## src/rtl/mem_axi_master_if.sv

```systemverilog
// mem_axi_master_if: core request/response and AXI4-Lite bus bundle for mem_axi_master
interface mem_axi_master_if;
  logic        req_valid, req_ready, req_we, req_signed;
  logic [31:0] req_addr, req_wdata;
  logic [1:0]  req_size;
  logic        resp_valid, resp_err;
  logic [31:0] resp_rdata;
  logic [31:0] axi_awaddr, axi_wdata, axi_araddr, axi_rdata;
  logic [2:0]  axi_awprot, axi_arprot;
  logic [3:0]  axi_wstrb;
  logic [1:0]  axi_bresp, axi_rresp;
  logic        axi_awvalid, axi_awready, axi_wvalid, axi_wready, axi_bvalid, axi_bready;
  logic        axi_arvalid, axi_arready, axi_rvalid, axi_rready;
  modport master (
    input  req_valid, req_we, req_addr, req_size, req_signed, req_wdata,
    input  axi_awready, axi_wready, axi_bresp, axi_bvalid, axi_arready, axi_rdata, axi_rresp, axi_rvalid,
    output req_ready, resp_valid, resp_rdata, resp_err,
    output axi_awaddr, axi_awvalid, axi_awprot, axi_wdata, axi_wstrb, axi_wvalid, axi_bready,
    output axi_araddr, axi_arvalid, axi_arprot, axi_rready
  );
  modport slave (
    output req_valid, req_we, req_addr, req_size, req_signed, req_wdata,
    output axi_awready, axi_wready, axi_bresp, axi_bvalid, axi_arready, axi_rdata, axi_rresp, axi_rvalid,
    input  req_ready, resp_valid, resp_rdata, resp_err,
    input  axi_awaddr, axi_awvalid, axi_awprot, axi_wdata, axi_wstrb, axi_wvalid, axi_bready,
    input  axi_araddr, axi_arvalid, axi_arprot, axi_rready
  );
endinterface

```

## src/rtl/mem_axi_master.sv

```systemverilog
// mem_axi_master: single-outstanding core load/store to AXI4-Lite master with alignment checks and phase timeout
module mem_axi_master #(
  parameter int TIMEOUT_CYCLES = 1024
) (
  input logic clk,
  input logic rst,
  mem_axi_master_if.master bus
);
  localparam int CW = $clog2(TIMEOUT_CYCLES + 1);
  typedef enum logic [2:0] {IDLE, WADDR_DATA, WRESP, RADDR, RDATA, DONE} state_t;
  state_t      state_q;
  logic [CW-1:0] cnt_q;
  logic [31:0] awaddr_q, araddr_q, wdata_q, rdata_q;
  logic [3:0]  wstrb_q;
  logic [1:0]  off_q, size_q;
  logic        sgn_q, awvalid_q, wvalid_q, bready_q, arvalid_q, rready_q, resp_valid_q, resp_err_q;
  logic        misaligned, aw_ok, w_ok, wait_st, progress, tmo;
  logic [3:0]  strb_d;
  logic [31:0] wdata_d, rext_d;
  logic [15:0] rsh;
  assign bus.req_ready   = state_q == IDLE && !rst;
  assign bus.resp_valid  = resp_valid_q;
  assign bus.resp_rdata  = rdata_q;
  assign bus.resp_err    = resp_err_q;
  assign bus.axi_awaddr  = awaddr_q;
  assign bus.axi_awvalid = awvalid_q;
  assign bus.axi_awprot  = 3'b000;
  assign bus.axi_wdata   = wdata_q;
  assign bus.axi_wstrb   = wstrb_q;
  assign bus.axi_wvalid  = wvalid_q;
  assign bus.axi_bready  = bready_q;
  assign bus.axi_araddr  = araddr_q;
  assign bus.axi_arvalid = arvalid_q;
  assign bus.axi_arprot  = 3'b000;
  assign bus.axi_rready  = rready_q;
  // request decode, load data extraction and phase-progress/timeout detection
  always_comb begin
    misaligned = bus.req_size == 2'd3 || (bus.req_size == 2'd1 && bus.req_addr[0]) ||
                 (bus.req_size == 2'd2 && bus.req_addr[1:0] != 2'b00);
    strb_d  = bus.req_size == 2'd0 ? 4'b0001 << bus.req_addr[1:0] :
              bus.req_size == 2'd1 ? 4'b0011 << bus.req_addr[1:0] : 4'b1111;
    wdata_d = bus.req_size == 2'd0 ? {4{bus.req_wdata[7:0]}} :
              bus.req_size == 2'd1 ? {2{bus.req_wdata[15:0]}} : bus.req_wdata;
    rsh     = 16'(bus.axi_rdata >> {off_q, 3'b000});
    rext_d  = size_q == 2'd0 ? {{24{sgn_q & rsh[7]}}, rsh[7:0]} :
              size_q == 2'd1 ? {{16{sgn_q & rsh[15]}}, rsh} : bus.axi_rdata;
    aw_ok    = !awvalid_q || bus.axi_awready;
    w_ok     = !wvalid_q || bus.axi_wready;
    wait_st  = state_q inside {WADDR_DATA, WRESP, RADDR, RDATA};
    progress = (state_q == WADDR_DATA && aw_ok && w_ok) || (state_q == WRESP && bus.axi_bvalid) ||
               (state_q == RADDR && bus.axi_arready) || (state_q == RDATA && bus.axi_rvalid);
    tmo      = cnt_q == CW'(TIMEOUT_CYCLES - 1);
  end
  // transaction FSM; every bus-facing output is registered here
  always_ff @(posedge clk or posedge rst) begin
    if (rst) begin
      state_q <= IDLE;
      cnt_q <= '0;
      {awaddr_q, araddr_q, wdata_q, rdata_q, wstrb_q, off_q, size_q} <= '0;
      {sgn_q, awvalid_q, wvalid_q, bready_q, arvalid_q, rready_q, resp_valid_q, resp_err_q} <= '0;
    end else if (wait_st && !progress && tmo) begin
      state_q <= DONE;
      cnt_q <= '0;
      {awvalid_q, wvalid_q, bready_q, arvalid_q, rready_q} <= '0;
      resp_valid_q <= 1'b1;
      resp_err_q <= 1'b1;
      rdata_q <= '0;
    end else begin
      cnt_q <= wait_st && !progress ? cnt_q + 1'b1 : '0;
      case (state_q)
        IDLE: if (bus.req_valid) begin
          off_q <= bus.req_addr[1:0];
          size_q <= bus.req_size;
          sgn_q <= bus.req_signed;
          if (misaligned) begin
            state_q <= DONE;
            resp_valid_q <= 1'b1;
            resp_err_q <= 1'b1;
            rdata_q <= '0;
          end else if (bus.req_we) begin
            state_q <= WADDR_DATA;
            awaddr_q <= {bus.req_addr[31:2], 2'b00};
            wdata_q <= wdata_d;
            wstrb_q <= strb_d;
            awvalid_q <= 1'b1;
            wvalid_q <= 1'b1;
          end else begin
            state_q <= RADDR;
            araddr_q <= {bus.req_addr[31:2], 2'b00};
            arvalid_q <= 1'b1;
          end
        end
        WADDR_DATA: begin
          awvalid_q <= awvalid_q && !bus.axi_awready;
          wvalid_q <= wvalid_q && !bus.axi_wready;
          if (aw_ok && w_ok) begin
            state_q <= WRESP;
            bready_q <= 1'b1;
          end
        end
        WRESP: if (bus.axi_bvalid) begin
          state_q <= DONE;
          bready_q <= 1'b0;
          resp_valid_q <= 1'b1;
          resp_err_q <= bus.axi_bresp != 2'b00;
          rdata_q <= '0;
        end
        RADDR: if (bus.axi_arready) begin
          state_q <= RDATA;
          arvalid_q <= 1'b0;
          rready_q <= 1'b1;
        end
        RDATA: if (bus.axi_rvalid) begin
          state_q <= DONE;
          rready_q <= 1'b0;
          resp_valid_q <= 1'b1;
          resp_err_q <= bus.axi_rresp != 2'b00;
          rdata_q <= rext_d;
        end
        DONE: begin
          state_q <= IDLE;
          resp_valid_q <= 1'b0;
        end
        default: state_q <= IDLE;
      endcase
    end
  end
endmodule

```

## src/flat_wrapper.sv

```systemverilog
// flat-port wrapper written by rule: the top's interface ports become plain ports
module mem_axi_master_flat 
#(
  parameter int TIMEOUT_CYCLES = 1024
)
  (clk, rst, bus_req_valid, bus_req_we, bus_req_addr, bus_req_size, bus_req_signed, bus_req_wdata, bus_axi_awready, bus_axi_wready, bus_axi_bresp, bus_axi_bvalid, bus_axi_arready, bus_axi_rdata, bus_axi_rresp, bus_axi_rvalid, bus_req_ready, bus_resp_valid, bus_resp_rdata, bus_resp_err, bus_axi_awaddr, bus_axi_awvalid, bus_axi_awprot, bus_axi_wdata, bus_axi_wstrb, bus_axi_wvalid, bus_axi_bready, bus_axi_araddr, bus_axi_arvalid, bus_axi_arprot, bus_axi_rready);
  mem_axi_master_if bus_i ();
  input logic clk;
  input logic rst;
  input wire logic [$bits(bus_i.req_valid)-1:0] bus_req_valid;
  input wire logic [$bits(bus_i.req_we)-1:0] bus_req_we;
  input wire logic [$bits(bus_i.req_addr)-1:0] bus_req_addr;
  input wire logic [$bits(bus_i.req_size)-1:0] bus_req_size;
  input wire logic [$bits(bus_i.req_signed)-1:0] bus_req_signed;
  input wire logic [$bits(bus_i.req_wdata)-1:0] bus_req_wdata;
  input wire logic [$bits(bus_i.axi_awready)-1:0] bus_axi_awready;
  input wire logic [$bits(bus_i.axi_wready)-1:0] bus_axi_wready;
  input wire logic [$bits(bus_i.axi_bresp)-1:0] bus_axi_bresp;
  input wire logic [$bits(bus_i.axi_bvalid)-1:0] bus_axi_bvalid;
  input wire logic [$bits(bus_i.axi_arready)-1:0] bus_axi_arready;
  input wire logic [$bits(bus_i.axi_rdata)-1:0] bus_axi_rdata;
  input wire logic [$bits(bus_i.axi_rresp)-1:0] bus_axi_rresp;
  input wire logic [$bits(bus_i.axi_rvalid)-1:0] bus_axi_rvalid;
  output wire logic [$bits(bus_i.req_ready)-1:0] bus_req_ready;
  output wire logic [$bits(bus_i.resp_valid)-1:0] bus_resp_valid;
  output wire logic [$bits(bus_i.resp_rdata)-1:0] bus_resp_rdata;
  output wire logic [$bits(bus_i.resp_err)-1:0] bus_resp_err;
  output wire logic [$bits(bus_i.axi_awaddr)-1:0] bus_axi_awaddr;
  output wire logic [$bits(bus_i.axi_awvalid)-1:0] bus_axi_awvalid;
  output wire logic [$bits(bus_i.axi_awprot)-1:0] bus_axi_awprot;
  output wire logic [$bits(bus_i.axi_wdata)-1:0] bus_axi_wdata;
  output wire logic [$bits(bus_i.axi_wstrb)-1:0] bus_axi_wstrb;
  output wire logic [$bits(bus_i.axi_wvalid)-1:0] bus_axi_wvalid;
  output wire logic [$bits(bus_i.axi_bready)-1:0] bus_axi_bready;
  output wire logic [$bits(bus_i.axi_araddr)-1:0] bus_axi_araddr;
  output wire logic [$bits(bus_i.axi_arvalid)-1:0] bus_axi_arvalid;
  output wire logic [$bits(bus_i.axi_arprot)-1:0] bus_axi_arprot;
  output wire logic [$bits(bus_i.axi_rready)-1:0] bus_axi_rready;
  assign bus_i.req_valid = bus_req_valid;
  assign bus_i.req_we = bus_req_we;
  assign bus_i.req_addr = bus_req_addr;
  assign bus_i.req_size = bus_req_size;
  assign bus_i.req_signed = bus_req_signed;
  assign bus_i.req_wdata = bus_req_wdata;
  assign bus_i.axi_awready = bus_axi_awready;
  assign bus_i.axi_wready = bus_axi_wready;
  assign bus_i.axi_bresp = bus_axi_bresp;
  assign bus_i.axi_bvalid = bus_axi_bvalid;
  assign bus_i.axi_arready = bus_axi_arready;
  assign bus_i.axi_rdata = bus_axi_rdata;
  assign bus_i.axi_rresp = bus_axi_rresp;
  assign bus_i.axi_rvalid = bus_axi_rvalid;
  assign bus_req_ready = bus_i.req_ready;
  assign bus_resp_valid = bus_i.resp_valid;
  assign bus_resp_rdata = bus_i.resp_rdata;
  assign bus_resp_err = bus_i.resp_err;
  assign bus_axi_awaddr = bus_i.axi_awaddr;
  assign bus_axi_awvalid = bus_i.axi_awvalid;
  assign bus_axi_awprot = bus_i.axi_awprot;
  assign bus_axi_wdata = bus_i.axi_wdata;
  assign bus_axi_wstrb = bus_i.axi_wstrb;
  assign bus_axi_wvalid = bus_i.axi_wvalid;
  assign bus_axi_bready = bus_i.axi_bready;
  assign bus_axi_araddr = bus_i.axi_araddr;
  assign bus_axi_arvalid = bus_i.axi_arvalid;
  assign bus_axi_arprot = bus_i.axi_arprot;
  assign bus_axi_rready = bus_i.axi_rready;
  mem_axi_master #(.TIMEOUT_CYCLES(TIMEOUT_CYCLES)) u_core (.clk(clk), .rst(rst), .bus(bus_i));
endmodule
```

## config.mk

```make
export PLATFORM = asap7
export DESIGN_NAME = mem_axi_master_flat
export DESIGN_NICKNAME = d
export VERILOG_FILES = /design/src/rtl/mem_axi_master_if.sv /design/src/rtl/mem_axi_master.sv /design/src/flat_wrapper.sv
export SDC_FILE = /design/constraint.sdc
export NUM_CORES = 1
export LEC_CHECK = 0
export BUFFER_PORTS_ARGS = -buffer_cell BUFx2_ASAP7_75t_R
export CORE_MARGIN = 1
export CORE_UTILIZATION = 39
export CORNER = WC
export CTS_BUF_LIST = BUFx4_ASAP7_75t_R BUFx8_ASAP7_75t_R BUFx16f_ASAP7_75t_R
export DETAILED_ROUTE_END_ITERATION = 10
export PLACE_DENSITY_LB_ADDON = 0.1
export SYNTH_ARGS = -nofsm -noshare
export SYNTH_HDL_FRONTEND = slang
export SYNTH_SLANG_ARGS = --single-unit
```

## constraint.sdc

```tcl
# times in ps, capacitances in fF
create_clock -name clk -period 1000 [get_ports clk]
set_input_delay 100 -clock clk [delete_from_list [all_inputs] [get_ports clk]]
set_output_delay 100 -clock clk [all_outputs]
set_load 1 [all_outputs]
```

==> After elaboration in Yosys (flattened, before gate mapping) <==
Index checks and enable logic that the tools add are counted.
{ "totals": {"regBits": 154, "input_bits": 112} }
{ "classes": {"add_sub_neg": 1, "n_eq_ne": 19, "n_shift": 3, "mux": 54, "bitwise_logic": 5, "n_reduce_logical": 49} }
{ "ops": {"columns": ["operator", "n"], "rows": [
  ["$mux W32", 9],
  ["$pmux W32 S3", 1],
  ["$shr A32 B5 Y16", 1],
  ["$reduce_and A5 Y1", 6],
  ["$mux W1", 24],
  ["$ne A3 B3 Y1 const B", 8],
  ["$mux W11", 2],
  ["$mux W3", 7],
  ["$pmux W3 S5", 1],
  ["$logic_and A1 B1 Y1", 13],
  ["$reduce_bool A3 Y1", 4],
  ["$add A11 B1 Y11 const B", 1],
  ["$eq A11 B10 Y1 const B", 1],
  ["$pmux W1 S2", 5],
  ["$reduce_and A3 Y1", 3],
  ["$mux W4", 2],
  ["$reduce_bool A4 Y1", 2],
  ["$logic_or A1 B1 Y1", 7],
  ["$eq A3 B2 Y1 const B", 2],
  ["$eq A3 B3 Y1 const B", 2],
  ["$logic_not A1 Y1", 6],
  ["$reduce_bool A2 Y1", 3],
  ["$reduce_bool A5 Y1", 1],
  ["$eq A2 B1 Y1 const B", 2],
  ["13 further kinds", 18]
]} }

==> Logic depth before layout (Yosys ltp) <==
Gate-level depths: netlist of the first run.
{ "logic_depth": {"ltp_word": 12, "ltp_mapped": 10} }

==> Least setup slack after synthesis of the first run <==
OpenSTA, ideal clock, no wires.
{ "synth_timing": {"path_type": "input -> output", "from": "in rst", "to": "out bus_req_ready", "arrival_ps": 972.6, "required_ps": 900.0, "slack_ps": -72.6, "stages": 2, "path_cell_list": "INVx1 AND2x2"} }
{ "synth_via": {"elab_chain_cells": 2} }
{ "synth_lines": {"columns": ["element", "line_no", "text"], "rows": [
  ["start: declaration", "flat_wrapper.sv:9", "input logic rst;"],
  ["$logic_not A1 Y1", "mem_axi_master.sv:21", "assign bus.req_ready = state_q == IDLE && !rst;"],
  ["$logic_and A1 B1 Y1", "mem_axi_master.sv:21", null],
  ["end: declaration", "flat_wrapper.sv:24", "output wire logic [$bits(bus_i.req_ready)-1:0] bus_req_ready;"]
]} }
Every way passes these cells.

==> Worst setup path after layout of the first run <==
{ "layout_timing": {"from": "reg u_core.state_q[2]", "to": "reg u_core.araddr_q[18] (netlist: u_core.bus.axi_araddr[18])"} }
{ "layout_via": {"elab_chain_cells": 11, "elab_cells_between_ends": 19, "cone_classes": "4 x eq/ne; 1 x bitwise; 14 x reduce/logical"} }
{ "layout_lines": {"columns": ["element", "line_no", "text"], "rows": [
  ["start: declaration", "mem_axi_master.sv:11", "state_t state_q;"],
  ["start signal: assignment", "mem_axi_master.sv:57", "state_q <= IDLE;"],
  ["start signal: assignment", "mem_axi_master.sv:62", "state_q <= DONE;"],
  ["start signal: assignment", "mem_axi_master.sv:76", "state_q <= DONE;"],
  ["$eq A3 B1 Y1", "mem_axi_master.sv:49, mem_axi_master.sv:50", null],
  ["$logic_and A1 B1 Y1 (2 in series)", "mem_axi_master.sv:50", "progress = (state_q == WADDR_DATA && aw_ok && w_ok) || (state_q == WRESP && bus.axi_bvalid) ||"],
  ["$logic_or A1 B1 Y1 (2 in series)", "mem_axi_master.sv:50", null],
  ["$logic_or A1 B1 Y1", "mem_axi_master.sv:51", "(state_q == RADDR && bus.axi_arready) || (state_q == RDATA && bus.axi_rvalid);"],
  ["$logic_not A1 Y1", "mem_axi_master.sv:61", "end else if (wait_st && !progress && tmo) begin"],
  ["$logic_and A1 B1 Y1 (2 in series)", "mem_axi_master.sv:61", null],
  ["$not A1 Y1 (no line)", null, null],
  ["$reduce_and A5 Y1 (no line) (*)", null, null],
  ["end signal: assignment", "mem_axi_master.sv:89", "araddr_q <= {bus.req_addr[31:2], 2'b00};"],
  ["end: declaration", "mem_axi_master.sv:13", "logic [31:0] awaddr_q, araddr_q, wdata_q, rdata_q;"]
]} }
Mark *: on every way between the ends. The rest lies on a longest branch, timed or not.
A chain may end at the register's enable or synchronous reset.

==> results of run 1 <==
==> routing by layer <==
layer | vias to the layer above | routed length [um]
M5 | 2 | 136
M1 | 3714 | -
M7 | - | 0
M4 | 138 | 345
M6 | 0 | 0
M2 | 5372 | 1220
M3 | 619 | 1440
==> layout make-up <==
cell class,instances,area share
Tie cell,164,0.0451
Inverter,180,0.0500
Multi-Input combinational cell,493,0.311
Sequential cell,154,0.367
Tap cell,130,0.0238
Clock inverter,11,0.00587
Clock buffer,18,0.0336
Timing Repair Buffer,354,0.163
==> kinds of logic (layout without fill, tap and decap cells) <==
| logic type | count (synthesis) | count (layout) | share of synthesized area |
|---|---|---|---|
| AND/OR/NAND/NOR | 174 | 174 | 0.125 |
| flip-flops | 154 | 154 | 0.470 |
| AO/OA/AOI/OAI | 317 | 317 | 0.271 |
| buffers and inverters | 280 | 563 | 0.131 |
| other | 2 | 164 | 0.000704 |
| XOR/XNOR | 2 | 2 | 0.00258 |
==> stage by stage <==
stage | total power, mW | util | worst slack [ps]
final | 0.792 | 0.508 | 397
after floorplan | 0.552 | - | 342
after CTS | 0.797 | 0.504 | 404
after global routing | 0.825 | 0.508 | 375
after global placement | 0.631 | 0.466 | 380
after detailed placement | 0.631 | 0.466 | 379
==> Yosys cell counts (all sizes together), types with 6 or more instances <==
cell type    n  area share
OR4          6      0.0050
AO32        32       0.030
BUF        100       0.067
DFFASRHQN  154        0.47
AO21        91       0.064
AO222        8       0.011
OR2         21       0.015
OA211       22       0.021
AOI22        8      0.0094
AND3        18       0.013
AND2        22       0.016
OA21       105       0.086
OAI21       23       0.022
NOR2        15       0.011
NAND2       71       0.050
OR3         21       0.015
INV        180       0.063
AOI21       22       0.021
==> worst max-delay path, cell delays in order (launching register included) <==
cell and delay, ps:
DFFASRHQNx1 152, AND3x1 103, NAND2x1 49, OR3x1 69, BUFx5 79, NAND2x1 41
OA21x2 38
==> layout by cell type, fill, tap and decap left out <==
| cell type | netlist | routed |
|---|---|---|
| OR4x2 | 1 | 1 |
| NAND2x1 | 70 | 70 |
| INVx1 | 180 | 179 |
| AND3x1 | 18 | 18 |
| AO21x1 | 89 | 89 |
| INVx5 | 0 | 1 |
| BUFx5 | 0 | 3 |
| BUFx16f | 0 | 16 |
| OA22x2 | 2 | 2 |
| BUFx4 | 0 | 2 |
| INVx3 | 0 | 3 |
| AO222x2 | 8 | 8 |
| AOI21x1 | 22 | 22 |
| INVx6 | 0 | 3 |
| INVx2 | 0 | 2 |
| TIEHIx1 | 1 | 154 |
| AO21x2 | 2 | 2 |
| XOR2x2 | 2 | 2 |
| AO221x1 | 3 | 3 |
| OR4x1 | 5 | 5 |
| NAND2x2 | 1 | 1 |
| TIELOx1 | 1 | 10 |
| INVx4 | 0 | 3 |
| OA211x2 | 22 | 22 |
| AND2x2 | 21 | 21 |
| OAI21x1 | 23 | 23 |
| AO32x1 | 32 | 32 |
| AOI22x1 | 8 | 8 |
| OR2x2 | 21 | 21 |
| OAI22x1 | 1 | 1 |
| NOR2x1 | 15 | 15 |
| BUFx2 | 57 | 350 |
| AND2x6 | 1 | 1 |
| OR3x1 | 20 | 20 |
| DFFASRHQNx1 | 154 | 154 |
| BUFx3 | 35 | 1 |
| OR3x2 | 1 | 1 |
| OA21x2 | 105 | 105 |
==> state kept, by name (all words and copies together), names as in the netlist <==
signal and cells:
u_core.bus.axi_araddr 30, u_core.bus.axi_rready 1, u_core.bus.axi_wdata 32, u_core.bus.axi_arvalid 1, u_core.state_q 3, u_core.bus.axi_awvalid 1
u_core.bus.axi_awaddr 30, u_core.bus.axi_wstrb 4, u_core.cnt_q 11, u_core.bus.resp_rdata 32, u_core.bus.axi_wvalid 1, u_core.size_q 2
u_core.bus.resp_err 1, u_core.sgn_q 1, u_core.bus.resp_valid 1, u_core.off_q 2, u_core.bus.axi_bready 1
==> worst max path at each step <==
stage,startpoint,end,slack (ps),cells after the start
after floorplan,rst,bus_req_ready,342,2
after global routing,u_core.state_q[2]$_DFFE_PP0P_,u_core.bus.axi_araddr[18]$_DFFE_PP0P_,375,6
after detailed placement,bus_req_size[0],u_core.bus.axi_wdata[11]$_DFFE_PP0P_,379,8
final,u_core.state_q[2]$_DFFE_PP0P_,u_core.bus.axi_araddr[18]$_DFFE_PP0P_,397,6
after CTS,u_core.state_q[2]$_DFFE_PP0P_,bus_req_ready,404,3
after global placement,bus_req_size[0],u_core.bus.axi_wdata[9]$_DFFE_PP0P_,380,8
==> power by group through the flow <==
stage               Clock [mW]  Combinational [mW]  Sequential [mW]
CTS                      0.163               0.363            0.271
finish                   0.161               0.360            0.271
global route             0.168               0.382            0.275
global placement             0               0.357            0.273
floorplan                    0               0.289            0.263
detailed placement           0               0.358            0.273
==> what timing repair did <==
| action | 4_1_cts | 5_1_grt |
|---|---|---|
| resized for setup | 0 | 0 |
| hold endpoints to repair | 136 | 30 |
| hold buffers | 77 | 19 |
==> impl_metrics.yaml, run 1 <==
placed_design:
  place_hpwl_um: 2250
  place_congestion: 0.560
  dp.cells: 1379
  port-buffer-count: 247
  place_area_sq_um: 146
yosys:
  synth_seq_area_share: 0.470
  yosysWarningCount: 1
  synth_area_sq_um: 124
  syn_inst: 929
  synth_cell_type_count: 33
  ys_seq_elements: 154
  synthArstFlopShare: 1.00
  synthFlopType: "DFFASRHQNx1"
  avgSynthCellArea_sq_um: 0.134
sta:
  finalClockSkew_ps: 11.2
  setup-violations-final: 0
  maxSlewHeadroom: 0.230
  fin_crit_ps: 603
  final.period_utilization: 0.603
  fin_hold_ws_ps: 7.59
  max_freq_mhz: 1660
  hold_violations: 0
  rsz0062_at_grt: "false"
  tightestPinTransition_ps: 246
  finalSetupTns_ps: 0
  drv_slew: 0
clock_network:
  cts_tree: "done"
  cts-buffers-inserted: 17
  clk_latency_ps: 160
  cts.path.max_buffers: 2
  cts_sinks: 154
  h-tree-depth: 4
  cts-root-buf: "BUFx4"
  postCtsSetupBuffers: 0
  path_clk_slew_ps: 22
finish:
  finish.net_count: 1476
  final_cell_area_sq_um: 159
  final_cell_count_no_fill: 1504
  nFillCells: 1778
  diodes: 0
  multiInputGateArea_sq_um: 49.5
  layout-drive-gt1-share: 0.416
  register_area_sq_um: 58.4
  area_growth_pct: 28.0
global_routing:
  m3_usage: 0.181
  grt_start_max_net_pins: 76
  grt_pass1_wl_um: 4790
  use_m4: 0.0435
  top_usage_layer: "M2"
  use_m2: 0.225
  grt_remaining_overflow: 0
  grt_pass1_vias: 9086
  grtUsageTotal: 0.0969
worst_hold_path:
  holdPathEnd: "u_core.bus.axi_wdata[2]$_DFFE_PP0P_"
  hold_path.class: "primary input to register"
  whs_path_depth: 3
  min_from: "bus_req_wdata[2]"
critical_path:
  rrSetupSlack_ps: 397
  worstSetupPathType: "register to register"
  reg2reg_from: "u_core.state_q[2]$_DFFE_PP0P_"
  crit_fanout: 59
  worstPathRequired_ps: 1122
  reg2regPathDepth: 6
  cp-start-kind: "register"
  rr_endpoint: "u_core.bus.axi_araddr[18]$_DFFE_PP0P_"
  cp.arrival_ps: 725
  end_kind: "register"
detailed_routing:
  drc_errors: 0
  first_iter_violations: 305
  wl_um: 3140
  dr_total_vias: 9845
  dr.pass1.iters: 4
  vias_per_cell: 6.55
  wl_per_cell_um: 2.08
  final_antenna_net_count: 0
floorplanning:
  die_h_um: 19.8
  dieArea_sq_um: 394
  core_sq_um: 313
  die_x_um: 19.8
  start_util: 0.397
  rows: 65
  ios: 258
pwr:
  power_density_mw_per_mm2: 4980
  intPower_mw: 0.518
  swShare: 0.343
  power_frac_clock: 0.203
  power.leakage_nw: 1530
  p_seq_frac: 0.342
  pwr-share-comb: 0.455
  peakVddDrop_mv: 1.63
  p_sw_mw: 0.272
status:
  status: "completed"
job:
  drv_cap: 0
(Power assumes the default switching activity.)
==> run 2, diff against run 1 <==
--- a/config.mk
+++ b/config.mk
@@ -5,6 +5,7 @@
 export SDC_FILE = /design/constraint.sdc
 export NUM_CORES = 1
 export LEC_CHECK = 0
+export ABC_AREA = 1
 export BUFFER_PORTS_ARGS = -buffer_cell BUFx2_ASAP7_75t_R
 export CORE_MARGIN = 1
 export CORE_UTILIZATION = 39
==> constraint.sdc (replaced) <==
# times in ps, capacitances in fF
create_clock -name clk -period 490 [get_ports clk]
set_input_delay 49 -clock clk [delete_from_list [all_inputs] [get_ports clk]]
set_output_delay 49 -clock clk [all_outputs]
set_load 1 [all_outputs]
==> run 2 against run 1 <==
  * The flow now finishes with violations (setup timing)
  * Register-to-register slack got worse by 430 ps
  * Critical endpoint is now u_core.bus.axi_wdata[2]$_DFFE_PP0P_
  * Synthesized cell count increased by 8.7%
  * Area after synthesis increased by 6.5%
  * Largest power group unchanged
  * Cell count increased by 31%
  * Total power increased by 140%
  * Non-clock buffer count increased by 345
  * Clock power increased by 110%
  * Global-route usage increased by 1.3 points
  * Hold slack got worse by 3.4 ps
  * Die area increased by 5.8%
==> impl_metrics.yaml, run 2 <==
status:
  status: "finished, violations left"
  violations: "setup timing"
pwr:
  power_density_mw_per_mm2: 9320
  power.leakage_nw: 2200
  peakVddDrop_mv: 3.99
  power_mw: 1.87
sta:
  rsz0062_at_grt: "true"
  setup_slack_ps: -32.9
  fin_crit_ps: 523
  drv_slew: 0
  maxSlewHeadroom: 0.223
  setup-violations-final: 139
  finalClockSkew_ps: 12.3
  max_freq_mhz: 1910
  hold_violations: 0
  finalSetupTns_ps: -3248
  final.period_utilization: 1.07
  tightestPinTransition_ps: 249
critical_path:
  cp-start-kind: "register"
  end_kind: "register"
  worstSetupPathType: "register to register"
  worstPathRequired_ps: 614
  crit_fanout: 35
  cp.arrival_ps: 647
finish:
  layout_commonest_cell: "BUFx2"
  diodes: 0
  nFillCells: 1880
  register_area_sq_um: 58.4
  layout-drive-gt1-share: 0.450
  area_growth_pct: 51.8
  final_cell_area_sq_um: 201
  finish.net_count: 1940
  multiInputGateArea_sq_um: 59.0
  final_cell_mix: "636 x BUFx2, 218 x INVx1, 154 x DFFASRHQNx1, 154 x TIEHIx1, 128 x OAI21x1"
detailed_routing:
  wl_per_cell_um: 1.89
  first_iter_violations: 244
  dr_total_vias: 12000
  final_antenna_net_count: 0
  wl_um: 3720
  dr.pass1.iters: 4
  drc_errors: 0
  vias_per_cell: 6.08
yosys:
  syn_inst: 1010
  synth_top_area_frac: 0.441
  yosysWarningCount: 1
  avgSynthCellArea_sq_um: 0.131
  synthTopCellsByCount: "220 x INVx1, 154 x DFFASRHQNx1, 128 x OAI21x1"
  synth_area_sq_um: 132
  synthFlopType: "DFFASRHQNx1"
  yosysMostFrequentCell: "INVx1"
  yosys-top-cells-area: "DFFASRHQNx1 44%, OAI21x1 11%, AO21x1 8.1%"
  synth_seq_area_share: 0.441
  yosysTopAreaCell: "DFFASRHQNx1"
  ys_seq_elements: 154
  synth_cell_type_count: 34
  synthArstFlopShare: 1.00
global_routing:
  grtUsageTotal: 0.110
  grt_pass1_vias: 11600
  grt_remaining_overflow: 0
  grt_start_max_net_pins: 65
  grt_pass1_wl_um: 5810
clock_network:
  cts-root-buf: "BUFx4"
  cts-buffers-inserted: 17
  clk_latency_ps: 162
  cts_sinks: 154
  h-tree-depth: 4
  path_clk_slew_ps: 22
  cts.path.max_buffers: 2
  cts_tree: "done"
floorplanning:
  ios: 258
  core_sq_um: 332
  die_x_um: 20.4
  die_h_um: 20.4
  dieArea_sq_um: 417
  rows: 67
  start_util: 0.398
job:
  drv_cap: 0
placed_design:
  port-buffer-count: 247
  place_hpwl_um: 2550
  place_area_sq_um: 164
  place_congestion: 0.578
  dp_worst_setup_slack_ps: -26.4
worst_hold_path:
  hold_path.class: "primary input to register"
## run 2: timing repair
item                                   CTS  global route
pin swaps                                6             5
endpoints found under the hold margin  177             7
hold buffers                           328             9
setup buffers                            9             7
setup endpoints to repair              139           150
gates cloned                             7             1
gates resized for setup                 51            29
## run 2: kinds of logic (layout without fill, tap and decap cells)
| family | after synthesis | count (layout) | synth area share |
|---|---|---|---|
| flops | 154 | 154 | 0.441 |
| simple gates | 266 | 266 | 0.198 |
| buf+inv | 286 | 955 | 0.118 |
| compound gates | 299 | 299 | 0.239 |
| other cells | 2 | 164 | 0.000661 |
| xor+xnor | 3 | 3 | 0.00364 |
## run 2: critical path, cell delays in order (launching register included)
cell and delay (ps):
DFFASRHQNx1 101, BUFx6f 40, AND2x4 32, NAND2x2 17, NOR2x1 19, BUFx3 32, NOR3x1 22, NAND3x1 25
NAND2x1 34, NOR2x2 41, BUFx10 60, NOR2x1 22, AO21x1 28
## run 2: area by class of cell
type                            count  area share
Clock buffer                       20      0.0279
Clock inverter                     12     0.00450
Inverter                          224      0.0497
Multi-Input combinational cell    568       0.294
Sequential cell                   154       0.291
Tap cell                          134      0.0195
Tie cell                          164      0.0357
Timing Repair Buffer              699       0.278
## run 2: power by group
group	switching [mW]	internal (mW)	leakage, nW
sequential	0.0790	0.461	343
combinational	0.511	0.481	1720
clock	0.131	0.206	135
## run 2: worst paths after layout
| check | start | cells past startpoint | slack, ps | endpoint |
|---|---|---|---|---|
| worst max-delay path | u_core.state_q[2]$_DFFE_PP0P_ | 12 | -33 | u_core.bus.axi_wdata[2]$_DFFE_PP0P_ |
| worst min-delay path | bus_axi_rdata[0] | 6 | 4 | u_core.bus.resp_rdata[0]$_DFFE_PP0P_ |
| worst max register to register | u_core.state_q[2]$_DFFE_PP0P_ | 12 | -33 | u_core.bus.axi_wdata[2]$_DFFE_PP0P_ |
| worst min register to register | u_core.bus.axi_wstrb[2]$_DFFE_PP0P_ | 1 | 83 | u_core.bus.axi_wstrb[2]$_DFFE_PP0P_ |
| max in group asynchronous | rst | 5 | 368 | u_core.cnt_q[1]$_DFF_PP0_ |
| min in group asynchronous | rst | 5 | 17 | u_core.bus.axi_wstrb[3]$_DFFE_PP0P_ |
## run 2: layer usage
metal  part of all wire  wire length [um]  track usage
M2                 0.36              1350        0.244
M6                    0                 0            0
M3                 0.50              1850        0.225
M5                0.039               144       0.0277
M7                    0                 0            0
M4                 0.10               380       0.0400
## run 2: metrics by stage
step	utilization	cells	hold WS (ps)
after CTS	0.598	1959	-27.1
final	0.605	1975	4.22
after global routing	0.605	1975	0.823
after floorplan	-	1172	53.2
after detailed placement	0.495	1583	81.4
after global placement	0.495	1583	81.7
==> run 3, diff against run 2 <==
==> constraint.sdc (replaced) <==
# times in ps, capacitances in fF
create_clock -name clk -period 490 [get_ports clk]
set_input_delay 147 -clock clk [delete_from_list [all_inputs] [get_ports clk]]
set_output_delay 147 -clock clk [all_outputs]
set_load 1 [all_outputs]
==> run 3 against run 2 <==
  * The flow still finishes with violations (setup timing)
  * Cell count is 15% lower
  * Sequential share of layout area is 3.1 points higher
  * Non-clock buffer count is 304 lower
  * Clock skew is 0.75 ps lower
  * Hold slack better by 7.6 ps
  * Register-to-register slack worse by 25 ps
  * Clock-buffer cell count is 6 higher
  * Total power is 0.89% lower
  * Critical path type is now register to primary output
  * Largest power group unchanged
==> impl_metrics.yaml, run 3 (synthesized netlist as in run 2, its figures left out) <==
critical_path:
  path_cells: "BUFx6f, AND2x4, BUFx6f, AND3x1, BUFx3"
  cp_common_cell: "BUFx6f"
  cp-start-kind: "register"
  end_kind: "primary output"
  worstPathRequired_ps: 343
  max_stage_delay_ps: 100
  rrSetupSlack_ps: -58
  crit_family: "flip-flops"
  crit_fanout: 2
  cp_slowest_cell: "DFFASRHQNx1"
  cp.arrival_ps: 405
  worstSetupPathType: "register to primary output"
  worstPathBufferInverterCount: 3
status:
  status: "finished, violations left"
  violations: "setup timing"
finish:
  layout_commonest_cell: "BUFx2"
  final_cell_count_no_fill: 1672
  layout-drive-gt1-share: 0.342
  finish.net_count: 1637
  final_cell_mix: "314 x BUFx2, 212 x INVx1, 154 x DFFASRHQNx1, 154 x TIEHIx1, 128 x OAI21x1"
  final_cell_area_sq_um: 182
  diodes: 0
  postLayoutCoreUtil: 0.546
  area_growth_pct: 37.2
detailed_routing:
  first_iter_violations: 237
  wl_um: 3480
  dr.pass1.iters: 5
  vias_per_cell: 6.36
  dr_total_vias: 10600
  drc_errors: 0
  wl_per_cell_um: 2.08
  final_antenna_net_count: 0
placed_design:
  port-buffer-count: 247
  place_hpwl_um: 2520
  dp_worst_setup_slack_ps: -53.5
  place_congestion: 0.568
  dp.cells: 1597
  place_area_sq_um: 165
pwr:
  p_sw_mw: 0.707
  power_density_mw_per_mm2: 10200
  power_mw: 1.86
  swShare: 0.381
  power.leakage_nw: 2040
  intPower_mw: 1.15
  pwr-share-comb: 0.521
  p_seq_frac: 0.289
  peakVddDrop_mv: 3.33
  power_frac_clock: 0.190
global_routing:
  grt_pass1_vias: 10000
  grtUsageTotal: 0.0998
  grt_pass1_wl_um: 5210
  grt_remaining_overflow: 0
  grt_start_max_net_pins: 76
sta:
  setup-violations-final: 137
  fin_hold_ws_ps: 11.9
  finalClockSkew_ps: 11.5
  tightestPinTransition_ps: 255
  setup_slack_ps: -61.8
  fin_crit_ps: 552
  hold_violations: 0
  final.period_utilization: 1.13
  drv_slew: 0
  finalSetupTns_ps: -5980
  maxSlewHeadroom: 0.202
  rsz0062_at_grt: "true"
  max_freq_mhz: 1810
floorplanning:
  ios: 258
  rows: 67
  core_sq_um: 332
  die_x_um: 20.4
  dieArea_sq_um: 417
  die_h_um: 20.4
  start_util: 0.398
worst_hold_path:
  hold_path.class: "primary input to register"
clock_network:
  cts.path.max_buffers: 2
  path_clk_slew_ps: 23
  clk_latency_ps: 160
  h-tree-depth: 4
  cts_tree: "done"
  cts_sinks: 154
  cts_hold_buf: 0
  cts-buffers-inserted: 17
  cts-root-buf: "BUFx4"
job:
  drv_cap: 0
-- run 3: cell types whose count changed in the layout (fill, tap and decap cells not counted), moves of 4 or more --
| cell | change |
|---|---|
| INVx1 | -6 |
| NOR2x1 | +6 |
| NOR2x2 | -5 |
| BUFx12f | +7 |
| BUFx6f | +11 |
| BUFx8 | +4 |
| BUFx2 | -322 |
-- run 3: worst reg2reg max path: cells and delay by family, from the launching register on --
kind                   cells  stage delay (ps)
AOI/OAI and AO/OA          1               18
buffers and inverters      6              197
DFF                        1               94
and+or+nand+nor            6              201
-- run 3: cell type report --
type | count | area [sq um]
clock buffer | 26 | 6.44
multi-input combinational | 569 | 59.1
inverter | 224 | 10.1
tap | 134 | 3.91
clock inverter | 6 | 0.452
tie | 164 | 7.17
timing repair buffer | 395 | 35.9
sequential | 154 | 58.4
fill | 1956 | 151
-- run 3: path summary, 6_finish.rpt --
| kind | from | end | cells past startpoint |
|---|---|---|---|
| min | bus_req_addr[10] | u_core.bus.axi_araddr[10]$_DFFE_PP0P_ | 3 |
| min in group asynchronous | rst | u_core.bus.axi_awaddr[7]$_DFFE_PP0P_ | 3 |
| max reg2reg | u_core.state_q[2]$_DFFE_PP0P_ | u_core.bus.axi_araddr[15]$_DFFE_PP0P_ | 13 |
| min reg2reg | u_core.bus.axi_wstrb[2]$_DFFE_PP0P_ | u_core.bus.axi_wstrb[2]$_DFFE_PP0P_ | 1 |
| max | u_core.state_q[2]$_DFFE_PP0P_ | bus_req_ready | 5 |
| max in group asynchronous | rst | u_core.bus.axi_awaddr[3]$_DFFE_PP0P_ | 3 |
-- run 3: repair_timing --
action	4_1_cts	5_1_grt
endpoints found under the setup margin	143	145
pin swaps	1	7
gates cloned	11	8
gates resized for setup	52	60
setup buffers	6	20
-- run 3: power groups by stage --
| stage | sequential (mW) | clock [mW] | combinational [mW] |
|---|---|---|---|
| 2_1_floorplan | 0.531 | 0 | 0.653 |
| 4_1_cts | 0.536 | 0.357 | 0.947 |
| 3_3_place_gp | 0.541 | 0 | 0.913 |
| 6_report | 0.536 | 0.352 | 0.967 |
| 5_1_grt | 0.544 | 0.367 | 1.02 |
| 3_5_place_dp | 0.541 | 0 | 0.916 |
-- run 3: per-layer routing --
metal | wire (um) | GRT usage
M5 | 174 | 0.0351
M4 | 390 | 0.0434
M7 | 0 | 0
M6 | 0 | 0
M3 | 1610 | 0.187
M2 | 1300 | 0.228
